[src/rtl/dmem_arbiter_pkg.sv]
// Shared types for the data-memory arbiter and the memory controller that
// drives the same request bundle.
package dmem_arbiter_pkg;

    typedef enum logic {ARB, LOCK} arb_state_e;

    typedef enum logic {CORE, EXT} requester_e;

    typedef struct packed {
        logic        cs;
        logic        wr;
        logic [3:0]  mask;
        logic [31:0] addr;
        logic [31:0] wdata;
    } mem_req_t;

endpackage

[src/rtl/dmem_arbiter_rr_pick2.sv]
// Two-way round-robin picker: a lone requester wins; under contention the
// requester that did not win last time is chosen. Grant is one-hot {ext, core}.
module rr_pick2
    import dmem_arbiter_pkg::*;
(
    input  logic       req0,
    input  logic       req1,
    input  requester_e last,
    output logic [1:0] gnt
);

    always_comb begin
        gnt = 2'b00;
        if (req0 && req1) begin
            gnt = (last == CORE) ? 2'b10 : 2'b01;
        end else if (req0) begin
            gnt = 2'b01;
        end else if (req1) begin
            gnt = 2'b10;
        end
    end

endmodule

[src/rtl/dmem_arbiter.sv]
// Shares the single-port data memory between the core load/store path and an
// external requester, with a bounded ext burst lock and registered read return.
module dmem_arbiter
    import dmem_arbiter_pkg::*;
#(
    parameter int MAX_LOCK = 16
) (
    input  logic        clk,
    input  logic        rst,
    input  logic        core_req,
    input  logic        core_wr,
    input  logic [3:0]  core_mask,
    input  logic [31:0] core_addr,
    input  logic [31:0] core_wdata,
    output logic        core_stall,
    output logic        core_rvalid,
    output logic [31:0] core_rdata,
    input  logic        ext_req,
    input  logic        ext_wr,
    input  logic [3:0]  ext_mask,
    input  logic [31:0] ext_addr,
    input  logic [31:0] ext_wdata,
    input  logic        ext_lock,
    output logic        ext_gnt,
    output logic        ext_rvalid,
    output logic [31:0] ext_rdata,
    output logic        mem_cs,
    output logic        mem_wr,
    output logic [3:0]  mem_mask,
    output logic [31:0] mem_addr,
    output logic [31:0] mem_data_wr,
    input  logic [31:0] mem_data_rd,
    output arb_state_e  arb_state
);

    localparam int CNT_W = $clog2(MAX_LOCK + 1);
    localparam logic [CNT_W-1:0] CNT_MAX = CNT_W'(MAX_LOCK);

    arb_state_e       state;
    requester_e       last_gnt;
    logic [CNT_W-1:0] lock_cnt;
    logic [1:0]       rr_gnt;
    logic             core_gnt;
    logic             ext_win;
    logic             forced_slot;
    mem_req_t         mux;

    rr_pick2 u_pick (
        .req0 (core_req),
        .req1 (ext_req),
        .last (last_gnt),
        .gnt  (rr_gnt)
    );

    // In LOCK ext has priority unless its budget is spent and the core waits.
    always_comb begin
        forced_slot = (state == LOCK) && (lock_cnt == CNT_MAX) && core_req;
        core_gnt    = 1'b0;
        ext_win     = 1'b0;
        if (state == ARB) begin
            core_gnt = rr_gnt[0];
            ext_win  = rr_gnt[1];
        end else if (forced_slot) begin
            core_gnt = 1'b1;
        end else if (ext_req) begin
            ext_win = 1'b1;
        end else begin
            core_gnt = core_req;
        end
    end

    always_comb begin
        mux = '0;
        if (core_gnt) begin
            mux.cs    = 1'b1;
            mux.wr    = core_wr;
            mux.mask  = core_mask;
            mux.addr  = core_addr;
            mux.wdata = core_wdata;
        end else if (ext_win) begin
            mux.cs    = 1'b1;
            mux.wr    = ext_wr;
            mux.mask  = ext_mask;
            mux.addr  = ext_addr;
            mux.wdata = ext_wdata;
        end
    end

    assign mem_cs      = mux.cs;
    assign mem_wr      = mux.wr;
    assign mem_mask    = mux.mask;
    assign mem_addr    = mux.addr;
    assign mem_data_wr = mux.wdata;
    assign ext_gnt     = ext_win;
    assign core_stall  = core_req & ~core_gnt;
    assign arb_state   = state;

    always_ff @(posedge clk) begin
        if (rst) begin
            state    <= ARB;
            last_gnt <= EXT;
            lock_cnt <= '0;
        end else begin
            if (core_gnt) begin
                last_gnt <= CORE;
            end else if (ext_win) begin
                last_gnt <= EXT;
            end
            case (state)
                ARB: begin
                    if (ext_win && ext_lock) begin
                        state    <= LOCK;
                        lock_cnt <= CNT_W'(1);
                    end else begin
                        lock_cnt <= '0;
                    end
                end
                LOCK: begin
                    if (ext_win && ext_lock) begin
                        if (lock_cnt != CNT_MAX) begin
                            lock_cnt <= lock_cnt + CNT_W'(1);
                        end
                    end else begin
                        state    <= ARB;
                        lock_cnt <= '0;
                    end
                end
                default: begin
                    state    <= ARB;
                    lock_cnt <= '0;
                end
            endcase
        end
    end

    // Read data is captured at the grant edge; rdata holds until the next read.
    always_ff @(posedge clk) begin
        if (rst) begin
            core_rvalid <= 1'b0;
            ext_rvalid  <= 1'b0;
            core_rdata  <= '0;
            ext_rdata   <= '0;
        end else begin
            core_rvalid <= core_gnt & ~core_wr;
            ext_rvalid  <= ext_win & ~ext_wr;
            if (core_gnt && !core_wr) begin
                core_rdata <= mem_data_rd;
            end
            if (ext_win && !ext_wr) begin
                ext_rdata <= mem_data_rd;
            end
        end
    end

endmodule

[config.mk]
export PLATFORM = ihp-sg13g2
export DESIGN_NAME = dmem_arbiter
export DESIGN_NICKNAME = d
export VERILOG_FILES = /design/src/rtl/dmem_arbiter_pkg.sv /design/src/rtl/dmem_arbiter_rr_pick2.sv /design/src/rtl/dmem_arbiter.sv
export SDC_FILE = /design/constraint.sdc
export NUM_CORES = 1
export LEC_CHECK = 0
export BUFFER_PORTS_ARGS = -buffer_cell sg13g2_buf_2
export CORE_MARGIN = 25
export CORE_UTILIZATION = 50
export CTS_BUF_LIST = sg13g2_buf_4 sg13g2_buf_8
export CTS_CLUSTER_DIAMETER = 50
export DETAILED_ROUTE_END_ITERATION = 10
export PLACE_DENSITY_LB_ADDON = 0.15
export SYNTH_ARGS = -nofsm -noshare
export SYNTH_HDL_FRONTEND = slang
export SYNTH_HIERARCHICAL = 1
export SYNTH_SLANG_ARGS = --single-unit
[constraint.sdc]
create_clock -name clk -period 2.08 [get_ports clk]
set_clock_uncertainty 0.1 [all_clocks]
set_input_delay 0 -clock clk [delete_from_list [all_inputs] [get_ports clk]]
set_output_delay 0 -clock clk [all_outputs]
set_load 0.005 [all_outputs]
==> results.md, run 1 <==
* Status: finished, violations left
* Violated checks: max-fanout violations
* Max-cap violations at 0
* YS warnings at 4
* Synthesis-to-finish area growth at 51.0%
* Net switching power figure at roughly 0.00073 W
* Synth top area cells: dfrbpq_1 (43%), o21ai_1 (15%), mux2_1 (14%)
* Crit. End Element: output pin
* Post-synthesis cell count at about 530
* Tcrit/Tclk final at approximately 92%
* Layout cell share with drive strength beyond 1 at between 30% and 40%
* # rows at 33
* Yosys reg bits at 73
* Htree depth at 4
* Power share of the combinational group at about 20%
* Reg2reg end: ext_rdata[8]
* Synth cell types at 30
* Hold Fails Final Rpt at 0
* Routed len/inst at 28.6 um
* Syn_area_per_cell at roughly 16 um^2
* Top sig layer: Metal5
* Fmax at ~0.52 GHz
* Worst-path clk slew at 0.03 ns
* TritonCTS clock tree: built
* Switching Share at around 20%
* Total CTS buffers at 17
* Die outline area at ~0.032 mm^2
* DR WL Metal4 at 1240 um
* Critical Path AT at roughly 1.8 ns
* Root Driver: buf_4
* RSZ-0062 raised after global routing: false
* Initial antenna violation count at 0
* Max-fanout violation count at 1
* Pint at roughly 0.0030 W
* Initial core utilization at between 50% and 60%
* Metal2 Wirelength at between 10000 and 15000 um
* Fin util at just under 80%
* Hold Path Origin: core_req
* Synth area leader: dfrbpq_1
* Number of global-route vias before repair at approximately 5000
* Tap Cells at 0
* VDD IR-drop max at 8.39 mV
* Slew Viols, Final at 0
* Core area at 0.0160 mm^2
* Detailed placement HPWL at ~24000 um
* # DRC at 0
* Worst slew pin tran at just under 0.3 ns
* DR WL Metal3 at ~13000 um
* CP Max Fanout at 8
* First-pass GRT wire length at around 40000 um
* Min cycle time layout at 1.92 ns
* Clock tree sinks at 73
* Layout Nets at roughly 1200
* PD cells at ~290 mW/mm^2
* Port buffer count at approximately 310
* R2R depth at 8
* Hold Path Cell Cnt at 5
* P_leak at 319 nW
* Tot GR Track Use at a little under an eighth
* Crit Path Class: reg -> out
* TritonRoute pass-1 iters at 5
* Skew-Pair Late Insertion Delay at approximately 0.33 ns
* Vias post-DR at between 5000 and 6000
* Worst EP required at ~2 ns
* Clk network pwr share at roughly a quarter
* Initial DRC Count at roughly 330
* Sequential share of power at ~54%
* Grt total ovfl at 0
* Post-route ant nets at 0
* Clock tree buffer depth at 2
* Routability cong. at about 0.68
* Largest net degree at the start of global routing at 17
* Placed Area at about 0.012 mm^2
* Final WL at approximately 29000 um
* Die H at roughly 180 um
* CP Launch Type: flop
* Setup TNS at 0 ns
* Die W at approximately 180 um
* Final Cell Area at approximately 0.013 mm^2
* Slew headroom at 88.2%
* Cell Area, Synth at between 0.008 and 0.009 mm^2
* Top FF cell, synth: dfrbpq_1
* Count of endpoints failing setup in the final report at 0
* R2R Path Start: lock_cnt[0]
* Critical path origin: arb_state
* Synth top area share at a little over two fifths
* Via density at between 5 and 6
* Ant diodes at 0
* Min-Delay Endpoint: last_gnt
* Hold WC Path Type: in -> reg
* R2r setup slk at 0.49 ns
* Sequential area share after synthesis at 42.6%
* I/O pin total at roughly 310
[critical path, stage by stage (launching register included)]
cell and delay (ns):
dfrbpq_1 0.21, buf_1 0.14, nand2b_1 0.10, o21ai_1 0.15, or3_2 0.26, buf_8 0.10, buf_1 0.10, buf_1 0.17
o21ai_1 0.15, buf_2 0.13
[power groups by stage]
| stage | registers (W) | logic [W] | clock network, W |
|---|---|---|---|
| floorplan | 0.00203 | 0.000355 | 0 |
| global placement | 0.00203 | 0.000658 | 0 |
| detailed placement | 0.00203 | 0.000673 | 0 |
| CTS | 0.00201 | 0.000722 | 0.000981 |
| global route | 0.00202 | 0.000790 | 0.00104 |
| finish | 0.00201 | 0.000731 | 0.000964 |
[metal layers]
layer   vias up  global-route usage, %
Metal5        -                      0
Metal4        6                  0.369
Metal3      195                   17.4
Metal2     2381                   29.2
Metal1     2650                      -
[cells by family (layout without fill, tap and decap cells)]
group	count (synthesis)	after routing	synth area share (%)
DFF	73	73	42.6
buffers and inverters	118	514	12.9
muxes	64	64	13.8
and+or+nand+nor	129	129	14.3
AOI/OAI and AO/OA	144	144	15.6
other	1	73	0.0865
xor gates and xnor gates	4	4	0.692
[state kept, by name, summed over array words and instances (netlist names)]
register,cells
ext_rdata,32
lock_cnt,5
ext_rvalid,1
last_gnt,1
core_rvalid,1
core_rdata,32
arb_state,1
[synth_stat cells (2+ instances only)]
cell type	count
mux2_1	64
nand4_1	2
nand2b_1	5
inv_1	72
buf_16	3
buf_1	18
o21ai_1	142
nand3_1	2
xor2_1	3
dfrbpq_1	73
a21oi_1	2
nor2b_1	99
buf_2	9
buf_8	12
buf_4	4
nor3_1	2
nor2_1	7
and2_1	2
[repair_timing]
action,CTS,global route
hold buffers,41,0
setup endpoints to repair,0,13
resized for setup,0,1
hold endpoints to repair,70,0
setup buffers,0,2
[how the worst max path moves through the flow]
stage	slack, ns	end
after global routing	0.009	mem_data_wr[22]
after CTS	0.12	mem_addr[29]
after detailed placement	0.48	mem_addr[29]
after global placement	0.58	mem_addr[2]
after floorplan	0.87	core_rdata[10]
final	0.16	mem_addr[25]
[layout by cell type (no fill, tap or decap), types with 3 or more instances in the layout]
master / n
xor2_1: 3
tiehi: 73
dlygate4sd3_1: 41
buf_1: 58
buf_4: 3
buf_8: 17
o21ai_1: 142
inv_1: 79
nor2b_1: 99
buf_2: 316
dfrbpq_1: 73
mux2_1: 64
nand2b_1: 5
nor2_1: 7
[stage by stage]
step / total power, W / setup slack [ns] / hold slack (ns) / cells
global route: 0.00385 / 0.00881 / 0.0698 / 1001
floorplan: 0.00238 / 0.868 / -0.0429 / 605
finish: 0.00371 / 0.156 / 0.0402 / 1001
CTS: 0.00372 / 0.120 / 0.0247 / 999
global placement: 0.00269 / 0.579 / 0.107 / 934
detailed placement: 0.00270 / 0.475 / 0.110 / 934
[final cells by class]
class                      instances  area [um^2]
timing repair buffer             418         4010
multi-input combinational        341         3730
sequential                        73         3580
fill                             668         3380
tie                               73          530
clock buffer                      17          392
inverter                          72          392
clock inverter                     7         38.1
Power figures use the tool's default switching activity.
==> inputs of run 2 (changes only) <==
--- a/config.mk
+++ b/config.mk
@@ -6,12 +6,12 @@
 export NUM_CORES = 1
 export LEC_CHECK = 0
 export BUFFER_PORTS_ARGS = -buffer_cell sg13g2_buf_2
-export CORE_MARGIN = 25
+export CORE_MARGIN = 20
 export CORE_UTILIZATION = 50
 export CTS_BUF_LIST = sg13g2_buf_4 sg13g2_buf_8
 export CTS_CLUSTER_DIAMETER = 50
 export DETAILED_ROUTE_END_ITERATION = 10
-export PLACE_DENSITY_LB_ADDON = 0.15
+export PLACE_DENSITY = 0.95
 export SYNTH_ARGS = -nofsm -noshare
 export SYNTH_HDL_FRONTEND = slang
 export SYNTH_HIERARCHICAL = 1
==> run 2 against run 1 <==
  * The run still ends with max-fanout violations unresolved
  * Wire length increased by 4.0%
  * Die area decreased by 11%
  * Sequential cell count unchanged
  * Highest routed layer unchanged
==> results.md, run 2 (same netlist as run 1, synthesis figures left out) <==
* Count of endpoints failing setup in the final report at 0
* Ant diodes at 0
* CP delay by family, top: buffers and inverters
* Initial DRC Count at 341
* Max-fanout violation count at 1
* Routability cong. at around 0.77
* Skew-Pair Late Insertion Delay at around 0.32 ns
* Die H at 170 um
* Root Driver: buf_4
* Final Power at 0.00371 W
* Max stage delay on crit path at about 0.28 ns
* Worst-path clk slew at 0.03 ns
* Fillers at 649
* RSZ-0062 raised after global routing: false
* VDD IR-drop max at 6.17 mV
* Die W at ~170 um
* Via density at about 5.4
* Die outline area at roughly 0.029 mm^2
* Post-route ant nets at 0
* Tap Cells at 0
* TritonRoute pass-1 iters at 4
* Fin util at between 70% and 80%
* PD cells at 294 mW/mm^2
* CP Cell Sequence: nand2b_1 > nor4_2 > buf_1 > buf_1 > buf_1 > o21ai_1 > o21ai_1 > buf_2
* Port buffer count at 313
* Min-Delay Endpoint: last_gnt
* Hold Path Cell Cnt at 5
* CP dominant cell by count: buf_1
* TritonCTS clock tree: built
* Commonest non-fill, non-tap cell in the layout: buf_2
* Initial core utilization at roughly 52%
* Hold Path Origin: core_req
* Slew headroom at between 80% and 90%
* Layout Nets at 1168
* Vias post-DR at between 5000 and 6000
* Htree depth at 4
* Tcrit/Tclk final at between 90% and 100%
* Crit. End Element: output pin
* Grt total ovfl at 0
* Layout cell share with drive strength beyond 1 at between 30% and 40%
* Placed Area at between 0.01 and 0.015 mm^2
* Hold WS at approximately 0.049 ns
* Total CTS buffers at 17
* DR WL Metal4 at 2380 um
* Initial antenna violation count at 0
* Regs by FF count: core_rdata x32, ext_rdata x32, lock_cnt x5
* # DRC at 0
* Detailed placement HPWL at about 24000 um
* # rows at 33
* First-pass GRT wire length at approximately 42000 um
* CP Max Fanout at 8
* Setup TNS at 0 ns
* I/O pin total at between 300 and 400
* Largest net degree at the start of global routing at 17
* Max-cap violations at 0
* Core area at roughly 0.016 mm^2
* Worst EP required at approximately 2.0 ns
* Hold WC Path Type: in -> reg
* Commonest cells after routing, fill and taps aside: buf_2 (322), o21ai_1 (142), nor2b_1 (99)
* Clock tree buffer depth at 2
* Metal2 Wirelength at between 10000 and 15000 um
* P_leak at between 300 and 400 nW
* Crit Path Class: reg -> out
* Violated checks: max-fanout violations
* Reg2reg end: core_rdata[22]
* Hold Fails Final Rpt at 0
* R2r setup slk at about 0.4 ns
* Min cycle time layout at around 2.0 ns
* Tot GR Track Use at 13.6%
* Critical Path AT at between 1.5 and 2 ns
* Fmax at approximately 0.51 GHz
* Final WL at between 20000 and 30000 um
* R2R Path Start: arb_state
* Status: finished, violations left
* Max stage delay cell, worst path: nor4_2
* Number of global-route vias before repair at between 5000 and 6000
* Slew Viols, Final at 0
* R2R depth at 7
* Sum of buffers and inverters on the critical path at 4
* DR WL Metal3 at between 10000 and 15000 um
* Routed len/inst at 29.9 um
* CP Launch Type: flop
* Worst slew pin tran at 0.401 ns
* Clock tree sinks at 73
* Final Cell Area at 0.0126 mm^2
* Synthesis-to-finish area growth at 50.3%
[run 2: cell types whose count changed in the layout (fill, tap and decap cells not counted), sizes merged]
| cell | change |
|---|---|
| dlygate4sd3 | -2 |
| buf | -1 |
[run 2: final cells by class]
class / instances / area (um^2) / area share (%)
Inverter: 72 / 392 / 3.11
Multi-Input combinational cell: 341 / 3720 / 29.5
Sequential cell: 73 / 3580 / 28.4
Clock inverter: 7 / 38.1 / 0.302
Timing Repair Buffer: 415 / 3960 / 31.4
Clock buffer: 17 / 392 / 3.11
Tie cell: 73 / 530 / 4.20
[run 2: tightest hold or removal path, stage by stage]
cell and delay, ns:
buf_2 0.09, nor2_1 0.07, a21oi_1 0.09, nand2b_1 0.09, nand3b_1 0.05
[run 2: worst max-delay path by stage]
| stage | startpoint | endpoint | slack, ns | cells after the start |
|---|---|---|---|---|
| after global placement | arb_state | mem_data_wr[3] | 0.48 | 10 |
| after CTS | last_gnt | mem_addr[7] | 0.05 | 11 |
| after detailed placement | last_gnt | mem_addr[7] | 0.40 | 11 |
| after floorplan | last_gnt | core_rdata[10] | 0.87 | 9 |
| final | lock_cnt[0] | mem_mask[2] | 0.11 | 8 |
| after global routing | lock_cnt[0] | mem_mask[2] | 0.005 | 8 |
[run 2: timing repair]
item / 4_1_cts / 5_1_grt
endpoints found under the hold margin: 73 / 0
resized for setup: 0 / 5
hold buffers: 39 / 0
endpoints found under the setup margin: 0 / 22
setup buffers: 0 / 2
[run 2: routing by layer]
layer   global-route usage (%)  part of all wire, %
Metal4                    2.23                  8.0
Metal5                   0.259                 0.69
Metal2                    33.9                   48
Metal3                    20.0                   43
[run 2: power breakdown]
part | internal [W] | total [W] | switching (W)
logic | 0.000393 | 0.000733 | 0.000340
registers | 0.00199 | 0.00202 | 0.0000263
clock network | 0.000588 | 0.000957 | 0.000369
total | 0.00297 | 0.00371 | 0.000735
[run 2: stage by stage]
| step | setup slack [ns] | cells |
|---|---|---|
| 4_1_cts | 0.0533 | 996 |
| 5_1_grt | 0.00539 | 998 |
| 2_1_floorplan | 0.868 | 605 |
| 3_5_place_dp | 0.402 | 933 |
| 6_report | 0.115 | 998 |
| 3_3_place_gp | 0.476 | 933 |
